**src/rtl/ttt_pkg.sv**
```systemverilog
// Shared definitions for the tic-tac-toe board controller: tile and result
// encodings, controller state type, and the eight winning line triples.
package ttt_pkg;

   typedef enum logic [1:0] {
      EMPTY = 2'b00,
      BLUE  = 2'b10,
      RED   = 2'b11
   } tile_e;

   typedef enum logic [1:0] {
      RES_PLAY = 2'b00,
      RES_DRAW = 2'b01,
      RES_BLUE = 2'b10,
      RES_RED  = 2'b11
   } result_e;

   typedef enum logic [1:0] {
      IDLE  = 2'd0,
      CHECK = 2'd1,
      DONE  = 2'd2
   } state_e;

   localparam int NUM_TILES = 9;
   localparam int NUM_LINES = 8;

   // Rows, columns, then the two diagonals; tile indices are row-major.
   localparam logic [3:0] WIN_LINES [NUM_LINES][3] = '{
      '{4'd0, 4'd1, 4'd2},
      '{4'd3, 4'd4, 4'd5},
      '{4'd6, 4'd7, 4'd8},
      '{4'd0, 4'd3, 4'd6},
      '{4'd1, 4'd4, 4'd7},
      '{4'd2, 4'd5, 4'd8},
      '{4'd0, 4'd4, 4'd8},
      '{4'd2, 4'd4, 4'd6}
   };

   // Tile code at index idx; indices beyond the board read as empty.
   function automatic logic [1:0] tile_at(input logic [17:0] board,
                                          input logic [3:0]  idx);
      logic [1:0] t;
      t = EMPTY;
      for (int i = 0; i < NUM_TILES; i++) begin
         if (idx == 4'(i)) t = board[2*i +: 2];
      end
      return t;
   endfunction

endpackage

```
**src/rtl/ttt_line_check.sv**
```systemverilog
// Combinational win detector: flags whether any of the eight lines is fully
// owned by the given colour on the given board.
module ttt_line_check
   import ttt_pkg::*;
(
   input  logic [17:0] board_i,
   input  logic [1:0]  colour_i,
   output logic        win_o
);

   // OR of all eight three-in-a-row matches for colour_i.
   always_comb begin
      win_o = 1'b0;
      for (int l = 0; l < NUM_LINES; l++) begin
         if ((tile_at(board_i, WIN_LINES[l][0]) == colour_i) &&
             (tile_at(board_i, WIN_LINES[l][1]) == colour_i) &&
             (tile_at(board_i, WIN_LINES[l][2]) == colour_i)) begin
            win_o = 1'b1;
         end
      end
   end

endmodule

```
**src/rtl/board_state_ctrl.sv**
```systemverilog
// Tic-tac-toe board state controller. Accepts moves over a valid/ready
// handshake, writes the mover's colour, then spends one CHECK cycle deciding
// win / draw / next turn. Win detection is built only when TTT_WIN_DETECT_EN
// is defined; otherwise games end only in a draw on the ninth move.
//
// Handshake: a move is taken at a rising edge where move_valid && move_ready
// && !new_game. move_ready is high only in IDLE. Exactly one of move_ack
// (legal, tile written) or move_err (rejected, nothing changed) pulses for one
// cycle after each taken move. new_game outranks the handshake and drops any
// simultaneous move silently; reset outranks everything.
module board_state_ctrl
   import ttt_pkg::*;
#(
   parameter logic FIRST_RED = 1'b0
) (
   input  logic        clk,
   input  logic        reset,
   input  logic        new_game,
   input  logic        move_valid,
   input  logic [3:0]  move_pos,
   output logic        move_ready,
   output logic        move_ack,
   output logic        move_err,
   output logic [17:0] boardArr,
   output logic        turn_red,
   output logic [1:0]  result,
   output logic [3:0]  move_count,
   output state_e      state_dbg_o
);

   state_e      state_q, state_d;
   logic [17:0] board_q, board_d;
   logic        turn_red_q, turn_red_d;
   result_e     result_q, result_d;
   logic [3:0]  count_q, count_d;
   logic        ack_q, ack_d;
   logic        err_q, err_d;

   logic        tile_free;
   tile_e       mover_colour;
   logic        line_win;

   assign mover_colour = turn_red_q ? RED : BLUE;

   // Requested tile is on the board and empty; out-of-range positions stay 0.
   always_comb begin
      tile_free = 1'b0;
      for (int i = 0; i < NUM_TILES; i++) begin
         if (move_pos == 4'(i)) tile_free = (board_q[2*i +: 2] == EMPTY);
      end
   end

`ifdef TTT_WIN_DETECT_EN
   // Board already holds the new tile during CHECK, so test the mover's colour.
   ttt_line_check u_line_check (
      .board_i  (board_q),
      .colour_i (mover_colour),
      .win_o    (line_win)
   );
`else
   assign line_win = 1'b0;
`endif

   // Next-state and next-output logic for the IDLE/CHECK/DONE controller.
   always_comb begin
      state_d    = state_q;
      board_d    = board_q;
      turn_red_d = turn_red_q;
      result_d   = result_q;
      count_d    = count_q;
      ack_d      = 1'b0;
      err_d      = 1'b0;
      if (new_game) begin
         state_d    = IDLE;
         board_d    = '0;
         turn_red_d = FIRST_RED;
         result_d   = RES_PLAY;
         count_d    = '0;
      end else begin
         case (state_q)
            IDLE: begin
               if (move_valid) begin
                  if (tile_free) begin
                     for (int i = 0; i < NUM_TILES; i++) begin
                        if (move_pos == 4'(i)) board_d[2*i +: 2] = mover_colour;
                     end
                     count_d = count_q + 4'd1;
                     ack_d   = 1'b1;
                     state_d = CHECK;
                  end else begin
                     err_d = 1'b1;
                  end
               end
            end
            CHECK: begin
               // A ninth move that completes a line is a win, not a draw.
               if (line_win) begin
                  result_d = turn_red_q ? RES_RED : RES_BLUE;
                  state_d  = DONE;
               end else if (count_q == 4'd9) begin
                  result_d = RES_DRAW;
                  state_d  = DONE;
               end else begin
                  turn_red_d = ~turn_red_q;
                  state_d    = IDLE;
               end
            end
            DONE: begin
               state_d = DONE;
            end
            default: begin
               state_d = IDLE;
            end
         endcase
      end
   end

   // State and output registers; synchronous active-high reset wins over all.
   always_ff @(posedge clk) begin
      if (reset) begin
         state_q    <= IDLE;
         board_q    <= '0;
         turn_red_q <= FIRST_RED;
         result_q   <= RES_PLAY;
         count_q    <= '0;
         ack_q      <= 1'b0;
         err_q      <= 1'b0;
      end else begin
         state_q    <= state_d;
         board_q    <= board_d;
         turn_red_q <= turn_red_d;
         result_q   <= result_d;
         count_q    <= count_d;
         ack_q      <= ack_d;
         err_q      <= err_d;
      end
   end

   assign move_ready  = (state_q == IDLE);
   assign move_ack    = ack_q;
   assign move_err    = err_q;
   assign boardArr    = board_q;
   assign turn_red    = turn_red_q;
   assign result      = result_q;
   assign move_count  = count_q;
   assign state_dbg_o = state_q;

endmodule
```
**config.mk**
```make
export PLATFORM = ihp-sg13g2
export DESIGN_NAME = board_state_ctrl
export DESIGN_NICKNAME = d
export VERILOG_FILES = /design/src/rtl/ttt_pkg.sv /design/src/rtl/ttt_line_check.sv /design/src/rtl/board_state_ctrl.sv
export SDC_FILE = /design/constraint.sdc
export NUM_CORES = 1
export LEC_CHECK = 0
export BUFFER_PORTS_ARGS = -buffer_cell sg13g2_buf_2
export CORE_MARGIN = 24
export CORE_UTILIZATION = 43
export CTS_CLUSTER_DIAMETER = 50
export DETAILED_ROUTE_END_ITERATION = 16
export HOLD_SLACK_MARGIN = 0.05
export PLACE_DENSITY = 0.71
export SLEW_MARGIN = 40
export SYNTH_ARGS = -nofsm -noshare
export SYNTH_HDL_FRONTEND = slang
export SYNTH_SLANG_ARGS = --single-unit
export TNS_END_PERCENT = 50
```
**constraint.sdc**
```tcl
create_clock -name clk -period 1.3 [get_ports clk]
set_input_delay 0.065 -clock clk [delete_from_list [all_inputs] [get_ports clk]]
set_output_delay 0.065 -clock clk [all_outputs]
set_load 0.005 [all_outputs]
```
# After elaboration in Yosys (flattened, before gate mapping)
# Cells that the tools add are included.
[word_totals] input_bits=8 reg_bits=28 output_inout_bits=30
[classes] n_bitwise=4 mux=16 add_sub_neg=1 reduce_logical=26 eq_ne=13
[op_table] operator="AND reduction 4 bit" n=9
[op_table] operator="logical NOT 2 bit" n=10
[op_table] operator="== test 4 x 3 -> 1 bit (second input constant)" n=4
[op_table] operator="two-way mux 1 bit" n=12
[op_table] operator="== test 4 x 2 -> 1 bit (second input constant)" n=2
[op_table] operator="== test 4 bit (second input constant)" n=2
[op_table] operator="two-way mux 2 bit" n=3
[op_table] operator="case mux 2 bit (3 select lines)" n=1
[op_table] operator="AND reduction 2 bit" n=3
[op_table] operator="adder 4 x 1 -> 4 bit (second input constant)" n=1
[op_table] operator="== test 4 x 1 -> 1 bit (second input constant)" n=1
[op_table] operator="logical NOT 4 bit" n=1
[op_table] operator="inverter 1 bit" n=4
[op_table] operator="OR reduction 4 bit" n=1
[op_table] operator="AND reduction 3 bit" n=1
[op_table] operator="== test 2 x 1 -> 1 bit (second input constant)" n=1
[op_table] operator="== test 2 bit (second input constant)" n=1
[op_table] operator="inequality test 2 x 1 -> 1 bit (second input constant)" n=1
[op_table] operator="inequality test 2 bit (second input constant)" n=1
[op_table] operator="OR reduction 2 bit" n=1

# Logic depth before layout (Yosys ltp)
# Gate-level depths: netlist of run 1.
[logic_depth] word_depth=13 mapped_depth=7

# Least setup slack after synthesis of run 1
# OpenSTA, ideal clock, no wires.
[synth_path] path_type="register -> register" startpoint="register state_q[1], in the netlist state_dbg_o[1]" endpoint="register board_q[12], in the netlist boardArr[12]" required_ps=1178 arrival_ps=879 path_buffers=2 setup_slack_ps=299 setup_time_ps=122 path_stages_with_launch=8 path_cell_list="dfrbpq_1 -> nor2_1 -> and2_1 -> buf_1 -> and2_1 -> buf_1 -> a21oi_1 -> nor2_1"
[synth_via] elab_chain_len=2
[synth_lines] element="from (decl)" line_no="board_state_ctrl.sv:31" rtl="state_e state_q, state_d;"
[synth_lines] element="from (signal assigned)" line_no="board_state_ctrl.sv:129" rtl="state_q <= state_d;"
[synth_lines] element="logical NOT 2 bit"
[synth_lines] element="net move_ready" line_no="board_state_ctrl.sv:21" rtl="output logic move_ready,"
[synth_lines] element="AND reduction 4 bit (no line)"
[synth_lines] element="to (signal assigned)" line_no="board_state_ctrl.sv:130" rtl="board_q <= board_d;"
[synth_lines] element="to (decl)" line_no="board_state_ctrl.sv:32" rtl="logic [17:0] board_q, board_d;"
# The timed path passes the listed nets, and every way through them passes these cells.
# A chain may end at the register's enable or synchronous reset.

# Worst setup path after layout of run 1
[layout_path] startpoint="register state_q[1], in the netlist state_dbg_o[1]" endpoint="register board_q[6], in the netlist boardArr[6]"
[layout_via] elab_chain_len=2
[layout_lines] element="logical NOT 2 bit" line_no="board_state_ctrl.sv:80" rtl="case (state_q)"
[layout_lines] element="AND reduction 4 bit (no line)"
# Every way passes these cells.

==> results.cfg, run 1 <==
[timing]
hold_violations = 0
clock_skew_ns = 0.00593
period_minus_slack_ns = 1.07
max_freq_mhz = 934
fin_setup_tns_ns = 0
period_share = 0.824
report.final.slew_viol_count = 0
setup_viol = 0
slew_headroom = 0.913
tightest_slew_ns = 0.219
drv_fanout = 0
rsz0062_at_grt = no

[clock_tree]
root_buffer = buf_4
post-cts-setup-buffer-count = 0
cts.sinks = 28
path_clk_slew_ns = 0.05
tritoncts.num_buffers = 5
postCtsResizedCells = 0
clk_latency_ns = 0.20
ctsHoldBuffers = 0
htree_num_levels = 2
clock_path_buffers = 2
tritoncts = built

[cells_and_area]
syn2layout_area_growth_pct = 24.3
layout-drive-gt1-share = 0.261
n_antenna_cell = 0
nets = 209

[global_route]
top_usage_layer = Metal2
grt_pass1_vias = 1100
grt_remaining_overflow = 0
antenna_found_initial = 0
use_metal4 = 0
grt_max_degree = 9
use_metal3 = 0.0664
use_metal2 = 0.114
track_usage = 0.0437
grt_first_pass_wirelength_um = 7350

[power]
p_sw_mw = 0.233
combPwrFrac = 0.054
peakVddDrop_uv = 2690
p_seq_frac = 0.746
p_leak_nw = 155
clkPwrFrac = 0.201
powerDensity_nw_per_um2 = 529
power_mw = 1.57
p_int_mw = 1.34
swShare = 0.148

[critical_path]
critPathLaunch = state_dbg_o[1]
crit_path_start_kind = register
critPathKind = reg -> reg
crit_path_end_kind = register
reg2reg_from = state_dbg_o[1]
rr_endpoint = boardArr[6]
worst-r2r-cell-count = 6
rrSetupSlack_ns = 0.23
arrival_ns = 1.14
crit_fanout = 8
cp.required_ns = 1.37

[hold_path]
min_from = move_valid
min_to = move_ack
hold_path_depth = 3
hold_class = in -> reg

[synthesis]
synth_xor_xnor_area_share = 0.00607
syn_inst = 132
yosys_warnings = 1
synth_simple_gate_area_share = 0.272
yosysUniqueCellTypes = 23
synth_top_area_frac = 0.573
synth_comb_area_leader = simple AND/OR/NAND/NOR gates
synth_top_cell_by_area = dfrbpq_1
synthTopCellsByArea = dfrbpq_1 57%, a21oi_1 9.1%, nor4_2 8.2%
synth-compound-area-share = 0.106
ys_seq_area_frac = 0.573
ys_seq_elements = 28
avgSynthCellArea_um2 = 18.1
synth_area_um2 = 2390
synthMuxAreaShare = 0

[route]
dr_wl_metal3_um = 1940
routed_wl_um = 4650
wl_metal4_um = 51
postRouteAntennaNets = 0
first_pass_iters = 4
drt_iter0_drc = 57
vias_per_cell = 5.37
drc_errors = 0
drt-metal2-wl_um = 2650
wl_per_cell_um = 23.4
num_vias = 1069

[floorplanning]
num_rows = 19
core_um2 = 5340
fp.dieH_um = 123
start_util = 0.448
pin_count = 38
dieArea_um2 = 15000
die_x_um = 123
nWellTaps = 0

[status]
outcome = finished, final reports clean

[placed_design]
place.gp.congestion = 0.516
hpwlAfterDp_um = 3850
port_buffers = 36

[job]
maxCapViolCount = 0
-- flip-flops by register name (all words and copies together) (netlist names) --
name and cells:
move_err 1, boardArr 18, result 1, turn_red 1
move_count 4, state_dbg_o 2, move_ack 1
-- Yosys cell counts --
master	n
nand2b_1	3
nand3_1	1
or3_1	1
nor2_1	23
tielo	1
tiehi	1
nand2_1	5
o21ai_1	4
buf_1	7
and4_1	2
or2_1	2
or2_2	1
inv_1	4
nor3_1	5
xnor2_1	1
and2_1	3
nand3b_1	2
buf_4	1
nand2b_2	1
a21oi_1	24
nor4_2	9
dfrbpq_1	28
nand4_1	3
-- power groups by stage --
stage / sequential, mW / combinational [mW] / clock [mW]
after floorplan: 1.19 / 0.0593 / 0
after global placement: 1.19 / 0.0816 / 0
final: 1.17 / 0.0845 / 0.316
after CTS: 1.17 / 0.0832 / 0.329
after global routing: 1.17 / 0.0954 / 0.360
after detailed placement: 1.19 / 0.0824 / 0
-- layer usage --
layer,part of all wire,up-vias
Metal2,0.57,464
Metal5,0,-
Metal4,0.011,0
Metal1,-,590
Metal3,0.42,15
-- critical path: stages (launching register included) --
cell and delay, ns:
dfrbpq_1 0.21, nor2_1 0.11, and2_1 0.15, and2_1 0.11
buf_1 0.18, a21oi_1 0.11, nor2_1 0.07
-- kinds of logic after synthesis --
group | Yosys count
DFF | 28
buffers and inverters | 12
and+or+nand+nor | 61
xor gates and xnor gates | 1
other | 2
AOI/OAI and AO/OA | 28
-- area by class of cell --
| type | instances | area (um^2) |
|---|---|---|
| clock buffers | 5 | 72.6 |
| fillers | 325 | 2370 |
| inverters | 4 | 21.8 |
| multi-input cells | 90 | 920 |
| flip-flops and latches | 28 | 1370 |
| tie cells | 29 | 210 |
| repair buffers | 43 | 377 |
-- placed cells by master, fill, tap and decap left out, drive strengths merged --
cell type   n
a21oi      24
and2        3
and4        2
buf        48
dfrbpq     28
inv         4
nand2       5
nand2b      4
nand3       1
nand3b      2
nand4       3
nor2       23
nor3        5
nor4        9
o21ai       4
or2         3
or3         1
tiehi      28
tielo       1
xnor2       1
-- metrics by stage --
step	cells	utilization	cell area (um^2)	setup slack [ns]	hold WS (ns)
6_report	199	0.557	2970	0.229	0.0929
2_1_floorplan	159	-	2590	0.299	0.189
3_3_place_gp	194	0.543	2900	0.199	0.278
3_5_place_dp	194	0.543	2900	0.170	0.288
4_1_cts	199	0.557	2970	0.216	0.0771
5_1_grt	199	0.557	2970	0.116	0.0849
-- how the worst max path moves through the flow --
stage | endpoint | slack, ns | depth (start not counted)
detailed placement | move_count[3] | 0.17 | 7
CTS | boardArr[6] | 0.22 | 6
floorplan | boardArr[12] | 0.30 | 7
global placement | move_count[3] | 0.20 | 7
global route | boardArr[6] | 0.12 | 6
finish | boardArr[6] | 0.23 | 6
Power figures use the tool's default switching activity.
==> run 2: changes to the inputs <==
Clock period 1.3 ns to 1.1 ns, I/O delays scaled along.
==> run 2 against run 1 <==
Sequential power increased by 19%. Fmax increased by 6.2%. Die area did not move. Cell area rose by 1.9%. Cell count rose by 3.5%. Largest cell class unchanged. Worst setup slack got worse by 0.14 ns. Worst hold slack got worse by 0.010 ns. Total power grew 19%. Global-route usage is 0.15 points higher. Register-to-register slack worse by 0.14 ns. Clock power is 22% higher.
==> results.cfg, run 2 (synthesized netlist as in run 1, its figures left out) <==
[critical_path]
arrival_ns = 1.07
max_stage_delay_ns = 0.27
cp.required_ns = 1.17
crit_family = simple AND/OR/NAND/NOR gates
critPathLaunch = boardArr[9]
critPathKind = reg -> reg
crit_path_cell_trace = nor4_2, nor3_1, and4_2, o21ai_1, a21oi_1
crit_slowest_cell = and4_2
crit_cells = 5
path_buf_inv = 0
reg2reg_from = boardArr[9]
worst-r2r-cell-count = 5
crit_path_end_kind = register
crit_path_start_kind = register
crit_fanout = 7

[cells_and_area]
seqCellArea_um2 = 1370
final_cell_area_um2 = 3030
largest_reg_flops = 18
layout-drive-gt1-share = 0.267
final_common_cell = buf_2
multi_input_area_um2 = 922
n_antenna_cell = 0
syn2layout_area_growth_pct = 26.6
fill_cells = 315
layout_common_cells = 38 x buf_2, 28 x dfrbpq_1, 28 x tiehi
finish.utilization = 0.567
nets = 216
stdcell_count = 206

[power]
peakVddDrop_uv = 4480
power_mw = 1.87
p_leak_nw = 153
powerDensity_nw_per_um2 = 619

[timing]
hold_violations = 0
setup_ws_ns = 0.0920
drv_fanout = 0
worst_hold_slack_ns = 0.0828
max_freq_mhz = 992
clock_skew_ns = 0.00798
tightest_slew_ns = 0.235
rsz0062_at_grt = no
report.final.slew_viol_count = 0
period_share = 0.916
slew_headroom = 0.906
period_minus_slack_ns = 1.01
fin_setup_tns_ns = 0
setup_viol = 0

[floorplanning]
pin_count = 38
start_util = 0.448
nWellTaps = 0
dieArea_um2 = 15000
core_um2 = 5340
num_rows = 19
fp.dieH_um = 123
die_x_um = 123

[global_route]
grt_remaining_overflow = 0
grt_pass1_vias = 1143
use_metal4 = 0
use_metal3 = 0.0712
top_usage_layer = Metal2
grt_max_degree = 9
grt_first_pass_wirelength_um = 7650
track_usage = 0.0452
use_metal2 = 0.114
antenna_found_initial = 0

[clock_tree]
root_buffer = buf_4
post-cts-setup-buffer-count = 0
tritoncts = built
ctsHoldBuffers = 0
postCtsResizedCells = 0
clk_latency_ns = 0.20
htree_num_levels = 2
path_clk_slew_ns = 0.06
tritoncts.num_buffers = 5
cts.sinks = 28
clock_path_buffers = 2

[job]
maxCapViolCount = 0

[hold_path]
hold_path_depth = 3
hold_class = in -> reg
min_from = move_valid

[placed_design]
dp_cells = 201
port_buffers = 36
place.gp.congestion = 0.514
placed_area_um2 = 2950
dp_slack_ns = 0.0378
hpwlAfterDp_um = 3900

[route]
vias_per_cell = 5.42
drc_errors = 0
num_vias = 1117
postRouteAntennaNets = 0
wl_per_cell_um = 23.1
drt_iter0_drc = 37
first_pass_iters = 4
routed_wl_um = 4750

[status]
outcome = finished, final reports clean
[run 2: worst paths after layout]
kind | endpoint | slack, ns
worst max-delay path | move_count[1] | 0.09
worst min-delay path | move_ack | 0.08
worst max register to register | move_count[1] | 0.09
worst min register to register | boardArr[6] | 0.32
[run 2: layout make-up]
cell class,instances,share of cell area
Sequential cell,28,0.453
Tie cell,29,0.0695
Inverter,4,0.00719
Clock buffer,5,0.0240
Multi-Input combinational cell,90,0.304
Timing Repair Buffer,50,0.143
[run 2: report_power, final]
group          internal (mW)  switching [mW]
logic                 0.0374          0.0668
clock network          0.169           0.215
registers               1.38         0.00460
[run 2: metal layers]
layer	vias to the layer above	routed length, um	share of wire
Metal2	503	2630	0.55
Metal3	14	2040	0.43
Metal1	600	-	-
Metal4	0	78	0.016
Metal5	-	0	0
[run 2: worst reg2reg max path, delay by kind of cell (launching register included)]
kind	cells	stage delay, ns
and+or+nand+nor	3	0.47
DFF	1	0.22
AOI/OAI and AO/OA	2	0.17
==> run 3: changes to the inputs <==
Settings changed: CORE_UTILIZATION 43 to 50, PLACE_DENSITY 0.71 to 0.8.
Clock period 1.1 ns to 1 ns, I/O delays scaled along.
==> run 3 against run 2 <==
The run now ends with negative setup slack unresolved. Die area is 8.6% lower. Utilization is 17 points higher. Largest power group unchanged. Worst hold slack worse by 0.0024 ns. Register-to-register slack worse by 0.16 ns. Cell area is 8.6% higher. Largest cell class unchanged. Count of clock-buffer cells in the layout stayed put. Critical endpoint unchanged. Non-clock buffer count is 30 higher. Via count is 11% higher. Worst setup slack worse by 0.16 ns.
==> results.cfg, run 3 (synthesized netlist as in run 1, its figures left out) <==
[placed_design]
place.gp.congestion = 0.518
dp_slack_ns = -0.102
hpwlAfterDp_um = 4280
port_buffers = 36
dp_cells = 221
placed_area_um2 = 3120

[route]
drt_iter0_drc = 155
drc_errors = 0
wl_per_cell_um = 22.9
wl_metal4_um = 235
routed_wl_um = 5390
dr_wl_metal3_um = 2130
vias_per_cell = 5.27
num_vias = 1244
postRouteAntennaNets = 0
drt-metal2-wl_um = 3030
first_pass_iters = 4

[clock_tree]
tritoncts = built
ctsHoldBuffers = 0
cts.sinks = 28
tritoncts.num_buffers = 5
path_clk_slew_ns = 0.07
clk_latency_ns = 0.21
htree_num_levels = 2
root_buffer = buf_2
clock_path_buffers = 2

[timing]
period_minus_slack_ns = 1.06
rsz0062_at_grt = yes
slew_headroom = 0.913
report.final.slew_viol_count = 0
clock_skew_ns = 0.00589
fin_setup_tns_ns = -0.151
hold_violations = 0
max_freq_mhz = 940
tightest_slew_ns = 0.217
setup_viol = 4
worst_hold_slack_ns = 0.0804
drv_fanout = 0
setup_ws_ns = -0.0638
period_share = 1.06

[critical_path]
critPathLaunch = boardArr[11]
crit_path_cell_trace = nor4_2, buf_2, nor2_2, buf_1, nand4_1, nand4_1, a21oi_1
critPathCapture = move_count[1]
reg2reg_from = boardArr[11]
crit_path_end_kind = register
crit_fanout = 4
rr_endpoint = move_count[1]
arrival_ns = 1.15
rrSetupSlack_ns = -0.06
cp.required_ns = 1.08
critPathKind = reg -> reg
max_stage_delay_ns = 0.21
path_common_cell = nand4_1
crit_path_start_kind = register
crit_slowest_cell = dfrbpq_2
worst-r2r-cell-count = 7

[floorplanning]
dieArea_um2 = 13700
nWellTaps = 0
start_util = 0.539
num_rows = 17
core_um2 = 4440
fp.dieH_um = 117
die_x_um = 117
pin_count = 38

[cells_and_area]
largest_reg_flops = 18
seqCellArea_um2 = 1400
layout_common_cells = 46 x buf_2, 37 x buf_1, 28 x tiehi
fill_cells = 199
nets = 246
layout-drive-gt1-share = 0.331
final_common_cell = buf_2
n_antenna_cell = 0
stdcell_count = 236
syn2layout_area_growth_pct = 37.5
multi_input_area_um2 = 938
finish.utilization = 0.741
final_cell_area_um2 = 3290

[power]
powerDensity_nw_per_um2 = 599
power_mw = 1.97
peakVddDrop_uv = 4990
p_leak_nw = 90.7

[global_route]
grt_pass1_vias = 1291
track_usage = 0.0556
grt_max_degree = 9
grt_remaining_overflow = 0
grt_first_pass_wirelength_um = 8480
antenna_found_initial = 0

[status]
outcome = complete, but fails checks
violations = negative setup slack

[job]
maxCapViolCount = 0

[hold_path]
hold_class = in -> reg
run 3: cell count changes in the layout (fill, tap and decap cells not counted):
| cell | change |
|---|---|
| buf_2 | +8 |
| nor3_2 | +1 |
| and2_2 | +1 |
| nor2_1 | -2 |
| buf_4 | -4 |
| buf_1 | +25 |
| nor3_1 | -1 |
| dfrbpq_2 | +14 |
| buf_8 | +1 |
| and2_1 | -1 |
| dfrbpq_1 | -14 |
| nor2_2 | +2 |
run 3: worst min-delay path by stage:
stage / start / to / depth (start not counted)
after floorplan: move_valid / move_ack / 2
after global placement: move_err / move_err / 1
after detailed placement: move_err / move_err / 1
after CTS: move_valid / state_dbg_o[0] / 3
after global routing: move_valid / state_dbg_o[0] / 3
final: move_valid / state_dbg_o[0] / 3
run 3: report_power, final:
group	total [mW]	internal (mW)	switching, mW
registers	1.52	1.51	0.00442
logic	0.144	0.0595	0.0844
clock network	0.308	0.101	0.208
run 3: layer usage:
| metal | global-route usage | vias up | part of all wire |
|---|---|---|---|
| Metal1 | - | 659 | - |
| Metal2 | 0.155 | 540 | 0.56 |
| Metal3 | 0.0769 | 45 | 0.40 |
| Metal4 | 0 | 0 | 0.044 |
| Metal5 | 0 | - | 0 |
run 3: critical path, delay by kind of cell, from the launching register on:
family                 cells  cell delay [ns]
and+or+nand+nor            4             0.44
AOI/OAI and AO/OA          1             0.10
buffers and inverters      2             0.21
DFF                        1             0.21
run 3: area by class of cell:
class | instances | area share
inverters | 4 | 0.00662
repair buffers | 80 | 0.206
clock buffers | 5 | 0.0138
multi-input cells | 90 | 0.285
tie cells | 29 | 0.0639
flip-flops and latches | 28 | 0.424
run 3: what timing repair did:
item	4_1_cts	5_1_grt
setup buffers	11	2
endpoints found under the setup margin	5	17
gates resized for setup	14	8
pin swaps	12	7
